## src/rtl/ctrl_sequencer.sv

```systemverilog
// Fetch/decode/execute sequencer for the accumulator computer, with MRDY wait states and bus watchdog.
// Build option: define SEQ_ILLEGAL_TRAP_EN to halt and flag ILLEGAL on undefined opcodes.
//
// state    | meaning
// ---------+-----------------------------------------------------------
// S_RST    | outputs idle; one extra cycle after AR_N release
// S_FETCH  | PC on address bus, read opcode; IRL/PCI on MRDY
// S_DECODE | branch on sampled IOP/ZF/NF, latch execute kind
// S_EXEC   | memory access or PC load via IR address field
// S_HALT   | stopped until AR_N; HALTED=1
module ctrl_sequencer #(
  parameter int OPW = 8,
  parameter int TMO = 16
) (
  input  logic           CLK,
  input  logic           AR_N,
  input  logic [OPW-1:0] IOP,
  input  logic           ZF,
  input  logic           NF,
  input  logic           MRDY,
  output logic           IRL,
  output logic           IRA,
  output logic           PCA,
  output logic           PCI,
  output logic           PCL,
  output logic           MRD,
  output logic           MWR,
  output logic           ACL,
  output logic           ACE,
  output logic [1:0]     ALUOP,
  output logic           HALTED,
  output logic           BUSERR,
  output logic           ILLEGAL
);

  typedef enum logic [2:0] {S_RST, S_FETCH, S_DECODE, S_EXEC, S_HALT} state_t;
  typedef enum logic [2:0] {K_LDA, K_ADD, K_SUB, K_AND, K_STA, K_JMP} kind_t;

  localparam logic [OPW-1:0] OP_NOP = OPW'(8'h00);
  localparam logic [OPW-1:0] OP_LDA = OPW'(8'h01);
  localparam logic [OPW-1:0] OP_STA = OPW'(8'h02);
  localparam logic [OPW-1:0] OP_ADD = OPW'(8'h03);
  localparam logic [OPW-1:0] OP_SUB = OPW'(8'h04);
  localparam logic [OPW-1:0] OP_AND = OPW'(8'h05);
  localparam logic [OPW-1:0] OP_JMP = OPW'(8'h06);
  localparam logic [OPW-1:0] OP_JZ  = OPW'(8'h07);
  localparam logic [OPW-1:0] OP_JN  = OPW'(8'h08);
  localparam logic [OPW-1:0] OP_HLT = OPW'(8'hFF);

  localparam int CW = (TMO > 1) ? $clog2(TMO + 1) : 1;
  localparam logic [CW-1:0] TMO_LD = CW'(TMO);

  state_t        state;
  kind_t         kind;
  kind_t         dec_kind;
  logic          rst_seen;
  logic [CW-1:0] wait_left;
  logic          go_exec, go_halt, undef;
  logic          mem_op, waiting, timeout;

  always_comb begin
    go_exec  = 1'b0;
    go_halt  = 1'b0;
    undef    = 1'b0;
    dec_kind = K_LDA;
    case (IOP)
      OP_NOP: ;
      OP_LDA: begin go_exec = 1'b1; dec_kind = K_LDA; end
      OP_ADD: begin go_exec = 1'b1; dec_kind = K_ADD; end
      OP_SUB: begin go_exec = 1'b1; dec_kind = K_SUB; end
      OP_AND: begin go_exec = 1'b1; dec_kind = K_AND; end
      OP_STA: begin go_exec = 1'b1; dec_kind = K_STA; end
      OP_JMP: begin go_exec = 1'b1; dec_kind = K_JMP; end
      OP_JZ:  begin go_exec = ZF;   dec_kind = K_JMP; end
      OP_JN:  begin go_exec = NF;   dec_kind = K_JMP; end
      OP_HLT: go_halt = 1'b1;
      default: undef = 1'b1;
    endcase
  end

  // Watchdog is a down-counter reloaded on any progress; terminal count 1 means TMO waits seen.
  assign mem_op  = (kind != K_JMP);
  assign waiting = !MRDY && ((state == S_FETCH) || ((state == S_EXEC) && mem_op));
  assign timeout = (TMO != 0) && waiting && (wait_left == CW'(1));

`ifdef SEQ_ILLEGAL_TRAP_EN
  logic illegal_q;
  assign ILLEGAL = illegal_q;
`else
  assign ILLEGAL = 1'b0;
`endif

  always_ff @(posedge CLK or negedge AR_N) begin
    if (!AR_N) begin
      state     <= S_RST;
      kind      <= K_LDA;
      rst_seen  <= 1'b0;
      wait_left <= TMO_LD;
      BUSERR    <= 1'b0;
`ifdef SEQ_ILLEGAL_TRAP_EN
      illegal_q <= 1'b0;
`endif
    end else begin
      wait_left <= TMO_LD;
      if ((TMO != 0) && waiting && !timeout)
        wait_left <= wait_left - CW'(1);
      case (state)
        S_RST: begin
          rst_seen <= 1'b1;
          if (rst_seen) state <= S_FETCH;
        end
        S_FETCH: begin
          if (timeout) begin
            state  <= S_HALT;
            BUSERR <= 1'b1;
          end else if (MRDY) begin
            state <= S_DECODE;
          end
        end
        S_DECODE: begin
          kind <= dec_kind;
          if (go_halt) begin
            state <= S_HALT;
          end else if (go_exec) begin
            state <= S_EXEC;
          end else if (undef) begin
`ifdef SEQ_ILLEGAL_TRAP_EN
            state     <= S_HALT;
            illegal_q <= 1'b1;
`else
            state <= S_FETCH;
`endif
          end else begin
            state <= S_FETCH;
          end
        end
        S_EXEC: begin
          if (timeout) begin
            state  <= S_HALT;
            BUSERR <= 1'b1;
          end else if (!mem_op || MRDY) begin
            state <= S_FETCH;
          end
        end
        S_HALT: ;
        default: state <= S_RST;
      endcase
    end
  end

  always_comb begin
    IRL   = 1'b0;
    IRA   = 1'b0;
    PCA   = 1'b0;
    PCI   = 1'b0;
    PCL   = 1'b0;
    MRD   = 1'b0;
    MWR   = 1'b0;
    ACL   = 1'b0;
    ACE   = 1'b0;
    ALUOP = 2'b00;
    case (state)
      S_FETCH: begin
        PCA = 1'b1;
        MRD = 1'b1;
        IRL = MRDY;
        PCI = MRDY;
      end
      S_EXEC: begin
        IRA = 1'b1;
        case (kind)
          K_JMP: PCL = 1'b1;
          K_STA: begin
            MWR = 1'b1;
            ACE = 1'b1;
          end
          default: begin
            MRD = 1'b1;
            ACL = MRDY;
            case (kind)
              K_ADD:   ALUOP = 2'b01;
              K_SUB:   ALUOP = 2'b10;
              K_AND:   ALUOP = 2'b11;
              default: ALUOP = 2'b00;
            endcase
          end
        endcase
      end
      default: ;
    endcase
  end

  assign HALTED = (state == S_HALT);

endmodule
```

## config.mk

```make
export PLATFORM = ihp-sg13g2
export DESIGN_NAME = ctrl_sequencer
export DESIGN_NICKNAME = d
export VERILOG_FILES = /design/src/rtl/ctrl_sequencer.sv
export SDC_FILE = /design/constraint.sdc
export NUM_CORES = 1
export LEC_CHECK = 0
export ABC_AREA = 1
export BUFFER_PORTS_ARGS = -buffer_cell sg13g2_buf_1
export CORE_AREA = 25 25 88 91
export DETAILED_ROUTE_END_ITERATION = 8
export DIE_AREA = 0 0 113 116
export GPL_ROUTABILITY_DRIVEN = 0
export PLACE_DENSITY = 0.75
export RECOVER_POWER = 50
export SETUP_SLACK_MARGIN = 0.5
export SLEW_MARGIN = 0
export SYNTH_ARGS = -nofsm -noshare
export SYNTH_HDL_FRONTEND = slang
export SYNTH_SLANG_ARGS = --single-unit
```

## constraint.sdc

```tcl
create_clock -name CLK -period 2.35 [get_ports CLK]
set_input_delay 0.3525 -clock CLK [delete_from_list [all_inputs] [get_ports CLK]]
set_output_delay 0.3525 -clock CLK [all_outputs]
set_load 0.02 [all_outputs]
```

[Word level (Yosys, flattened, before mapping)]
Index checks and enable logic that the tools add are counted.
W data, S select, Z words.
Operators by class
  add/subtract/negate cells: 1
  equal/unequal tests: 23
  multiplexer cells: 26
  bitwise gates (word level): 1
  reductions and logical operators: 16
Operators by type and width (count)
  $eq A8 B3 Y1 const B: 4
  $pmux W3 S5: 2
  $mux W3: 6
  $eq A8 B2 Y1 const B: 2
  $eq A3 B2 Y1 const B: 4
  $mux W1: 11
  $eq A3 B3 Y1 const B: 3
  $eq A8 B1 Y1 const B: 1
  $eq A8 B4 Y1 const B: 1
  $eq A8 B8 Y1 const B: 1
  $eq A3 B1 Y1 const B: 2
  $mux W2: 3
  $ne A3 B3 Y1 const B: 2
  $pmux W2 S3: 1
  $reduce_or A6 Y1: 1
  $eq A5 B1 Y1 const B: 1
  $mux W5: 1
  $sub A5 B1 Y5 const B: 1
  $logic_and A1 B1 Y1: 4
  $reduce_and A4 Y1: 1
  $reduce_or A2 Y1: 2
  $logic_not A1 Y1: 3
  $logic_not A3 Y1: 1
  $ne A3 B2 Y1 const B: 1
  other kinds (7): 8
Word-level totals
  flip-flop bits (word level): 13
  output and inout bits: 14
  logic and storage cells: 72

[Logic depth before layout (Yosys ltp)]
Gate-level depths: netlist (run 1).
  depth in word-level cells: 8
  gate-level depth with buffers: 10
  depth with buffers taken out: 10

[Worst setup path before layout (run 1)]
OpenSTA, ideal clock, no wires.
  kind: reg-to-output
  start: reg state[2]
  end: out MWR
  data arrival time: 0.858 ns
  slack: 1.139 ns
  stages on the path, launching flop included: 7
  buffers on the path: 1
  cell sequence: dfrbpq_1 inv_4 nand2_2 nor2_2 nand2_2 nor2_1 buf_1
Between the ends
  word-level cells in the longest chain between the ends: 2
Ends and longest elaborated chain
  start, declared: RTL line 53  | state_t state;
  start signal, assigned: RTL line 95  | state <= S_RST;
  start signal, assigned: RTL line 110  | if (rst_seen) state <= S_FETCH;
  start signal, assigned: RTL line 114  | state <= S_HALT;
  $eq A3 B2 Y1
  $mux W1
  end, declared: RTL line 27  | output logic MWR,
No other way between the ends.

[Worst setup path in the final report (run 1)]
  start: reg state[2]
  end: out ALUOP[0]
Between the ends
  word-level cells in the longest chain between the ends: 2
Ends and longest elaborated chain
  $eq A3 B2 Y1: RTL line 162  | case (state)
  $mux W2: RTL line 162
  end, declared: RTL line 30  | output logic [1:0] ALUOP,
No other way between the ends.

==> results of run 1 <==
flip-flops by register name, summed over array words and instances (netlist names):
signal and flops:
BUSERR 1, kind 3, rst_seen 1, state 3, wait_left 5
worst max-delay path by stage:
stage                         startpoint                    to  slack [ns]  cells after the start
floorplan           state[2]$_DFFE_PN0P_                   MWR        1.14                      6
global placement                    MRDY                   IRL        1.22                      4
detailed placement                IOP[6]  state[1]$_DFFE_PN0P_        1.20                     10
CTS                 state[2]$_DFFE_PN0P_              ALUOP[0]        1.02                      6
global route        state[2]$_DFFE_PN0P_                   MWR        0.76                      6
finish              state[2]$_DFFE_PN0P_              ALUOP[0]        0.92                      6
tightest hold or removal path: cells and delay by family, from the launching register on:
kind	cells	cell delay (ns)
flops	1	0.18
buf+inv	1	0.04
simple gates	1	0.05
cell type report:
cell class                      instances  area [um2]  area share (%)
Timing Repair Buffer                   26         189            10.9
Sequential cell                        13         637            36.9
Clock inverter                          1        5.44           0.316
Multi-Input combinational cell         87         729            42.3
Inverter                               22         129            7.47
Tie cell                                1        7.26           0.421
Clock buffer                            3        27.2            1.58
cells in the final DEF (no fill, tap or decap):
cell type / instances
nor2b_1: 1
tielo: 1
nand4_1: 1
buf_1: 26
a21oi_1: 5
nand2b_1: 5
inv_1: 20
o21ai_1: 5
dfrbpq_1: 13
buf_2: 3
xor2_1: 1
nand3b_1: 1
and3_1: 1
inv_2: 2
nor3_1: 7
nor2_2: 3
nor2_1: 20
nand3_1: 5
nor4_1: 1
a22oi_1: 1
nand2_2: 2
inv_4: 1
nand2_1: 28
report_power, final:
part           switching (mW)  total, mW  internal (mW)
registers            0.000121      0.289          0.289
logic                  0.0112     0.0172        0.00600
clock network          0.0419     0.0689         0.0269
total                  0.0532      0.375          0.322
per-stage QoR:
stage | utilization [%] | worst slack (ns) | instance area (um2) | total power, mW | instances
6_report | 43.0 | 0.921 | 1720 | 0.375 | 153
4_1_cts | 43.3 | 1.02 | 1740 | 0.378 | 153
3_3_place_gp | 42.5 | 1.22 | 1710 | 0.311 | 149
3_5_place_dp | 42.5 | 1.20 | 1710 | 0.312 | 149
2_1_floorplan | - | 1.14 | 1540 | 0.302 | 126
5_1_grt | 43.0 | 0.758 | 1720 | 0.387 | 153
per-layer routing:
metal   track usage (%)  part of all wire (%)
Metal4                0                   2.0
Metal2             7.84                    51
Metal5                0                     0
Metal3             5.35                    47
logic make-up after synthesis:
logic type	Yosys count	synth area share, %
flip-flops	13	41.4
other	1	0.472
AO/OA/AOI/OAI	11	6.60
XOR/XNOR	1	0.943
AND/OR/NAND/NOR	75	40.8
buffers and inverters	25	9.79
==> impl_metrics.tcl, run 1 <==
set metrics [dict create \
    status "complete, no violations" \
    drv_fanout 0 \
    die_w_um 113 \
    metal2_length_um 1510 \
    seq_area_frac_synth_pct 41.4 \
    crit_type "register to output port" \
    postCtsSetupRepairBufs 0 \
    slew_viol_final 0 \
    fin_crit_sh_pct 60.8 \
    min_from "rst_seen$_DFFE_PN0P_" \
    syn_inst 126 \
    groute.usage.overall_pct 3.24 \
    io_pins 27 \
    routed_wl_um 2960 \
    numClockSinks 13 \
    synth_cell_types 22 \
    cts_buffers 3 \
    netlist_top_cells_count "25 x nand2_1, 19 x inv_1, 19 x nor2_1" \
    grt_pass1_wl_um 4850 \
    power.density_nw_per_um2 218 \
    synth.area.top_cells "dfrbpq_1 41%, nand2_1 12%, nor2_1 9.0%, inv_1 6.7%, nor3_1 4.1%" \
    io_buffers 25 \
    drv_cap 0 \
    fin_hold_ws_ns 0.297 \
    ctsHoldBuffers 0 \
    wl_metal4_um 58 \
    fmax_mhz 700 \
    skew_ns 0.00516 \
    period_minus_slack_ns 1.43 \
    crit_fanout 5 \
    holdPathStages 2 \
    wl_per_cell_um 19.3 \
    ys_seq_elements 13 \
    cp-end-kind "output port" \
    yosysMostFrequentCell "nand2_1" \
    syn_area_um2 1540 \
    wl_metal3_um 1390 \
    layout-drive-gt1-share_pct 7.19 \
    die_h_um 116 \
    final_antenna_net_count 0 \
    critPathLaunchType "register" \
    synth_top_area_cell "dfrbpq_1" \
    slowest_stage "dfrbpq_1" \
    reg2reg_slack_ns 1.10 \
    dp_hpwl_um 2590 \
    root_buffer "buf_2" \
    grt_pass1_vias 829 \
    syn_nets 139 \
    rsz0062_at_grt "false" \
    holdPathEnd "rst_seen$_DFFE_PN0P_" \
    clk_pin_slew_ns 0.07 \
    finalSetupViolCount 0 \
    fillers 266 \
    worstReg2RegStart "state[2]$_DFFE_PN0P_" \
    worst_skew_pair.late_latency_ns 0.17 \
    fin_setup_tns_ns 0 \
    tightest_slew_ns 0.365 \
    finalHoldViolCount 0 \
    area_delta_synth_final_pct 12.0 \
    ys_warn_count 1 \
    drtIter0Drc 67 \
    slew_headroom_pct 85.4 \
    reg2reg_depth 10 \
    synth_top_area_share_pct 41.4 \
    max_stage_delay_ns 0.24 \
    clk_path_buf_depth 2 \
    reg2reg_to "state[0]$_DFFE_PN0P_" \
    drc 0 \
    ys.flop_type "dfrbpq_1" \
    p_leak_nw 146 \
    overflow 0 \
    start_util_pct 38.4 \
    cp.arrival_ns 1.08 \
    grt_antenna_before_repair 0 \
    rows 17 \
    cts_tree "done" \
    antennaDiodeCount 0 \
    cts_resized 0 \
    coreArea_um2 4010 \
    cp_num_buf_inv 3 \
    grt_max_degree 8 \
    htree_levels 1 \
    ir_worst_vdd_uv 1980 \
    critPathTopFamily "simple AND/OR/NAND/NOR gates" \
    nets 167 \
    hold_class "register to register" \
    cp.required_ns 2.00 \
    tap-cell-count 0 \
    vias 818 \
    via_per_inst 5.35 \
    crit_chain "inv_4 > nand2_1 > nor2_1 > inv_1 > nor3_1 > buf_1" \
    dr.pass1.iters 4 \
    synth_area_per_cell_um2 12.2 \
    die_area_um2 13100 \
]
Note: power is estimated with default switching activity, not from simulation.
==> inputs of run 2 (changes only) <==
Clock period 2.35 ns to 1.37 ns, I/O delays scaled along.
==> run 2 against run 1 <==
Effect of this change:
- wire length up 35%
- die area unchanged
- worst setup slack got worse by 0.71 ns
- final cell count increased by 20%
- sequential cell count is the same
- design area is 21% higher
- largest cell class unchanged
- largest power group unchanged
==> impl_metrics.tcl, run 2 (synthesized netlist as in run 1, its figures left out) <==
set metrics [dict create \
    start_util_pct 38.4 \
    io_buffers 25 \
    drv_cap 0 \
    cp.required_ns 1.16 \
    rows 17 \
    top_regs "wait_left: 5 flops, kind: 3 flops, state: 3 flops" \
    clk_path_buf_depth 2 \
    tap-cell-count 0 \
    wl_per_cell_um 21.9 \
    fillers 238 \
    ir_worst_vdd_uv 3110 \
    grt_pass1_vias 873 \
    top_register "wait_left" \
    area_delta_synth_final_pct 36.0 \
    dr.pass1.iters 4 \
    nets 197 \
    fin_hold_ws_ns 0.279 \
    status "complete, no violations" \
    rsz0062_at_grt "true" \
    largest_reg_flops 5 \
    die_area_um2 13100 \
    root_buffer "buf_2" \
    via_per_inst 5.42 \
    critPathLaunchType "register" \
    layout_common_cells "41 x buf_1, 25 x nand2_1, 17 x nor2_1" \
    vias 992 \
    dp_hpwl_um 2730 \
    cts_tree "done" \
    ctsHoldBuffers 0 \
    hold_class "input port to register" \
    routed_wl_um 4000 \
    layout_commonest_cell "buf_1" \
    io_pins 27 \
    cts_buffers 3 \
    final_antenna_net_count 0 \
    skew_ns 0.0150 \
    crit_fanout 4 \
    die_h_um 116 \
    numClockSinks 13 \
    slew_viol_final 0 \
    overflow 0 \
    grt_pass1_wl_um 5580 \
    drc 0 \
    p_leak_nw 131 \
    cp-end-kind "output port" \
    cp.arrival_ns 0.95 \
    fin_setup_tns_ns 0 \
    finalSetupViolCount 0 \
    fmax_mhz 864 \
    grt_antenna_before_repair 0 \
    tightest_slew_ns 0.396 \
    antennaDiodeCount 0 \
    groute.usage.overall_pct 3.84 \
    finalHoldViolCount 0 \
    crit_type "register to output port" \
    layout-drive-gt1-share_pct 24.6 \
    coreArea_um2 4010 \
    worst_skew_pair.late_latency_ns 0.18 \
    htree_levels 1 \
    fin_crit_sh_pct 84.5 \
    slew_headroom_pct 84.2 \
    drtIter0Drc 75 \
    die_w_um 113 \
    power.density_nw_per_um2 313 \
    period_minus_slack_ns 1.16 \
    drv_fanout 0 \
    grt_max_degree 9 \
    clk_pin_slew_ns 0.09 \
]
[run 2: cell types whose count changed in the layout (fill, tap and decap cells not counted), sizes merged]
cell	before	now
buf	29	59
[run 2: routing by layer]
layer,global-route usage [%],vias to the layer above,routed length [um]
Metal4,0,0,214
Metal5,0,-,0
Metal2,10.5,446,2180
Metal3,5.38,35,1600
Metal1,-,511,-
[run 2: where the power goes]
part | internal, mW | switching, mW | total [mW]
Sequential | 0.495 | 0.000196 | 0.495
Clock | 0.0464 | 0.0820 | 0.129
Combinational | 0.0105 | 0.0203 | 0.0308
[run 2: worst max-delay path, stage by stage (launching register included)]
cell,delay (ns)
dfrbpq_1,0.22
nand2_2,0.08
nor2_2,0.13
inv_2,0.08
nor3_2,0.12
buf_2,0.14
[run 2: path summary, 6_finish.rpt]
kind	start	end	slack (ns)	cells past startpoint
worst min register to register	rst_seen$_DFFE_PN0P_	rst_seen$_DFFE_PN0P_	0.30	2
worst min-delay path	MRDY	wait_left[0]$_DFF_PN0_	0.28	4
min in group asynchronous	AR_N	wait_left[1]$_DFF_PN0_	0.30	1
worst max-delay path	state[0]$_DFFE_PN0P_	ALUOP[0]	0.21	5
worst max register to register	state[0]$_DFFE_PN0P_	state[0]$_DFFE_PN0P_	0.23	10
max in group asynchronous	AR_N	BUSERR$_DFFE_PN0P_	0.74	2
[run 2: stage by stage]
stage          setup slack [ns]  instances  power [mW]  utilization (%)  instance area (um2)
2_1_floorplan             0.397        126       0.518                -                 1550
4_1_cts                   0.295        165       0.653             47.6                 1910
3_5_place_dp              0.332        149       0.535             42.9                 1720
6_report                  0.213        183       0.654             52.2                 2090
3_3_place_gp              0.364        149       0.534             42.9                 1720
5_1_grt                  0.0984        183       0.680             52.2                 2090
[run 2: area by class of cell]
class	instances	area (um2)	area share (%)
Timing Repair Buffer	56	477	22.8
Tie cell	1	7.26	0.347
Inverter	22	136	6.50
Multi-Input combinational cell	87	797	38.1
Clock inverter	1	5.44	0.260
Sequential cell	13	642	30.7
Clock buffer	3	27.2	1.30
[run 2: what timing repair did]
action                     4_1_cts  5_1_grt
pin swaps                        5        3
setup buffers                   12       18
setup endpoints to repair       23       24
hold endpoints to repair         0        0
resized for setup               21       12
==> inputs of run 3 (changes only) <==
Clock period 1.37 ns to 1.2 ns, I/O delays scaled along.
==> run 3 against run 2 <==
Effect of this change:
- power up 14%
- combinational power up 12%
- critical path depth up 1
- clock-buffer cell count unchanged
- register-to-register slack worse by 0.09 ns
- die area unchanged
- sequential power up 14%
- largest cell class unchanged
- non-clock buffer count down 1
- final cell count down 0.55%
==> impl_metrics.tcl, run 3 (synthesized netlist as in run 1, its figures left out) <==
set metrics [dict create \
    crit_fanout 5 \
    swShare_pct 15.6 \
    p_leak_nw 128 \
    reg2reg_depth 8 \
    fin_setup_tns_ns 0 \
    top_register "wait_left" \
    top_regs "wait_left: 5 flops, kind: 3 flops, state: 3 flops" \
    nets 196 \
    tightest_slew_ns 0.243 \
    coreArea_um2 4010 \
    start_util_pct 38.4 \
    layout_setup_ws_ns 0.137 \
    p_sw_mw 0.116 \
    p_int_mw 0.630 \
    overflow 0 \
    cts_buffers 3 \
    die_area_um2 13100 \
    grt_pass1_vias 889 \
    wl_per_cell_um 20.4 \
    period_minus_slack_ns 1.06 \
    groute.usage.overall_pct 3.92 \
    crit_type "register to output port" \
    fin_hold_ws_ns 0.255 \
    cp.required_ns 1.02 \
    clk_path_buf_depth 2 \
    critPathLaunchType "register" \
    slew_headroom_pct 90.3 \
    root_buffer "buf_2" \
    layout_commonest_cell "buf_1" \
    numClockSinks 13 \
    drv_cap 0 \
    area_delta_synth_final_pct 40.0 \
    skew_ns 0.0145 \
    seqPwrFrac_pct 75.7 \
    hold_class "input port to register" \
    via_per_inst 5.06 \
    layout-drive-gt1-share_pct 30.8 \
    finalSetupViolCount 0 \
    ir_worst_vdd_uv 2370 \
    dp_hpwl_um 2760 \
    worst_skew_pair.late_latency_ns 0.18 \
    grt_max_degree 9 \
    final_antenna_net_count 0 \
    clockPowerShare_pct 19.7 \
    drc 0 \
    die_w_um 113 \
    cp.arrival_ns 0.88 \
    slew_viol_final 0 \
    io_pins 27 \
    cp-end-kind "output port" \
    wl_metal3_um 1510 \
    rsz0062_at_grt "true" \
    largest_reg_flops 5 \
    combPwrFrac_pct 4.6 \
    drtIter0Drc 90 \
    die_h_um 116 \
    drv_fanout 0 \
    dp_slack_ns 0.130 \
    status "complete, no violations" \
    power.density_nw_per_um2 346 \
    io_buffers 25 \
    rows 17 \
    cts_tree "done" \
    p_total_mw 0.746 \
    fin_crit_sh_pct 88.6 \
    grt_pass1_wl_um 5780 \
    antennaDiodeCount 0 \
    dr.pass1.iters 4 \
    finalHoldViolCount 0 \
    reg2reg_slack_ns 0.14 \
    holdPathStages 5 \
    htree_levels 1 \
    vias 921 \
    fmax_mhz 941 \
    grt_antenna_before_repair 0 \
    tap-cell-count 0 \
    metal2_length_um 2120 \
    routed_wl_um 3710 \
    clk_pin_slew_ns 0.09 \
    wl_metal4_um 85 \
    layout_common_cells "36 x buf_1, 23 x nand2_1, 17 x inv_1" \
]
==> run 3: cell types whose count changed in the layout (fill, tap and decap cells not counted), sizes merged <==
cell / delta
buf: -1
==> run 3: path summary, 6_finish.rpt <==
path                                             start                      to
worst max-delay path              state[2]$_DFFE_PN0P_                     MWR
worst min-delay path                            IOP[0]     kind[0]$_DFFE_PN0P_
worst max register to register    state[2]$_DFFE_PN0P_    state[1]$_DFFE_PN0P_
worst min register to register  wait_left[0]$_DFF_PN0_  wait_left[0]$_DFF_PN0_
max in group asynchronous                         AR_N    rst_seen$_DFFE_PN0P_
min in group asynchronous                         AR_N  wait_left[0]$_DFF_PN0_
==> run 3: repair_timing <==
action / in CTS / in global routing
setup endpoints to repair: 24 / 26
pin swaps: 8 / 8
setup buffers: 20 / 8
cloned: 0 / 0
hold buffers: 0 / 0
resized for setup: 32 / 10
==> run 3: routing by layer <==
| layer | up-vias | GRT usage (%) | part of all wire, % |
|---|---|---|---|
| Metal5 | - | 0 | 0 |
| Metal4 | 0 | 0 | 2.3 |
| Metal3 | 14 | 5.40 | 41 |
| Metal2 | 400 | 10.8 | 57 |
| Metal1 | 507 | - | - |
==> run 3: power groups by stage <==
stage / sequential (mW) / combinational (mW) / clock [mW]
floorplan: 0.578 / 0.0131 / 0
global placement: 0.578 / 0.0317 / 0
detailed placement: 0.578 / 0.0337 / 0
CTS: 0.565 / 0.0343 / 0.148
global route: 0.563 / 0.0388 / 0.167
finish: 0.565 / 0.0345 / 0.147
==> run 3: final cells by class <==
class                      instances  area (um2)
sequential                        13         644
fill                             240        1860
multi-input combinational         87         820
inverter                          22         138
tie                                1        7.26
clock inverter                     1        5.44
clock buffer                       3        27.2
timing repair buffer              55         512
==> run 3: critical path: stages (launching register included) <==
cell	delay (ns)
dfrbpq_2	0.21
inv_4	0.03
nand2_2	0.05
nor2_2	0.12
nand2_2	0.09
nor2_2	0.11
buf_8	0.10
==> run 3: per-stage QoR <==
stage	std cells	cell area, um2	util, %
4_1_cts	174	2050	51.0
2_1_floorplan	126	1570	-
5_1_grt	182	2150	53.7
3_3_place_gp	150	1740	43.4
6_report	182	2150	53.7
3_5_place_dp	150	1740	43.4
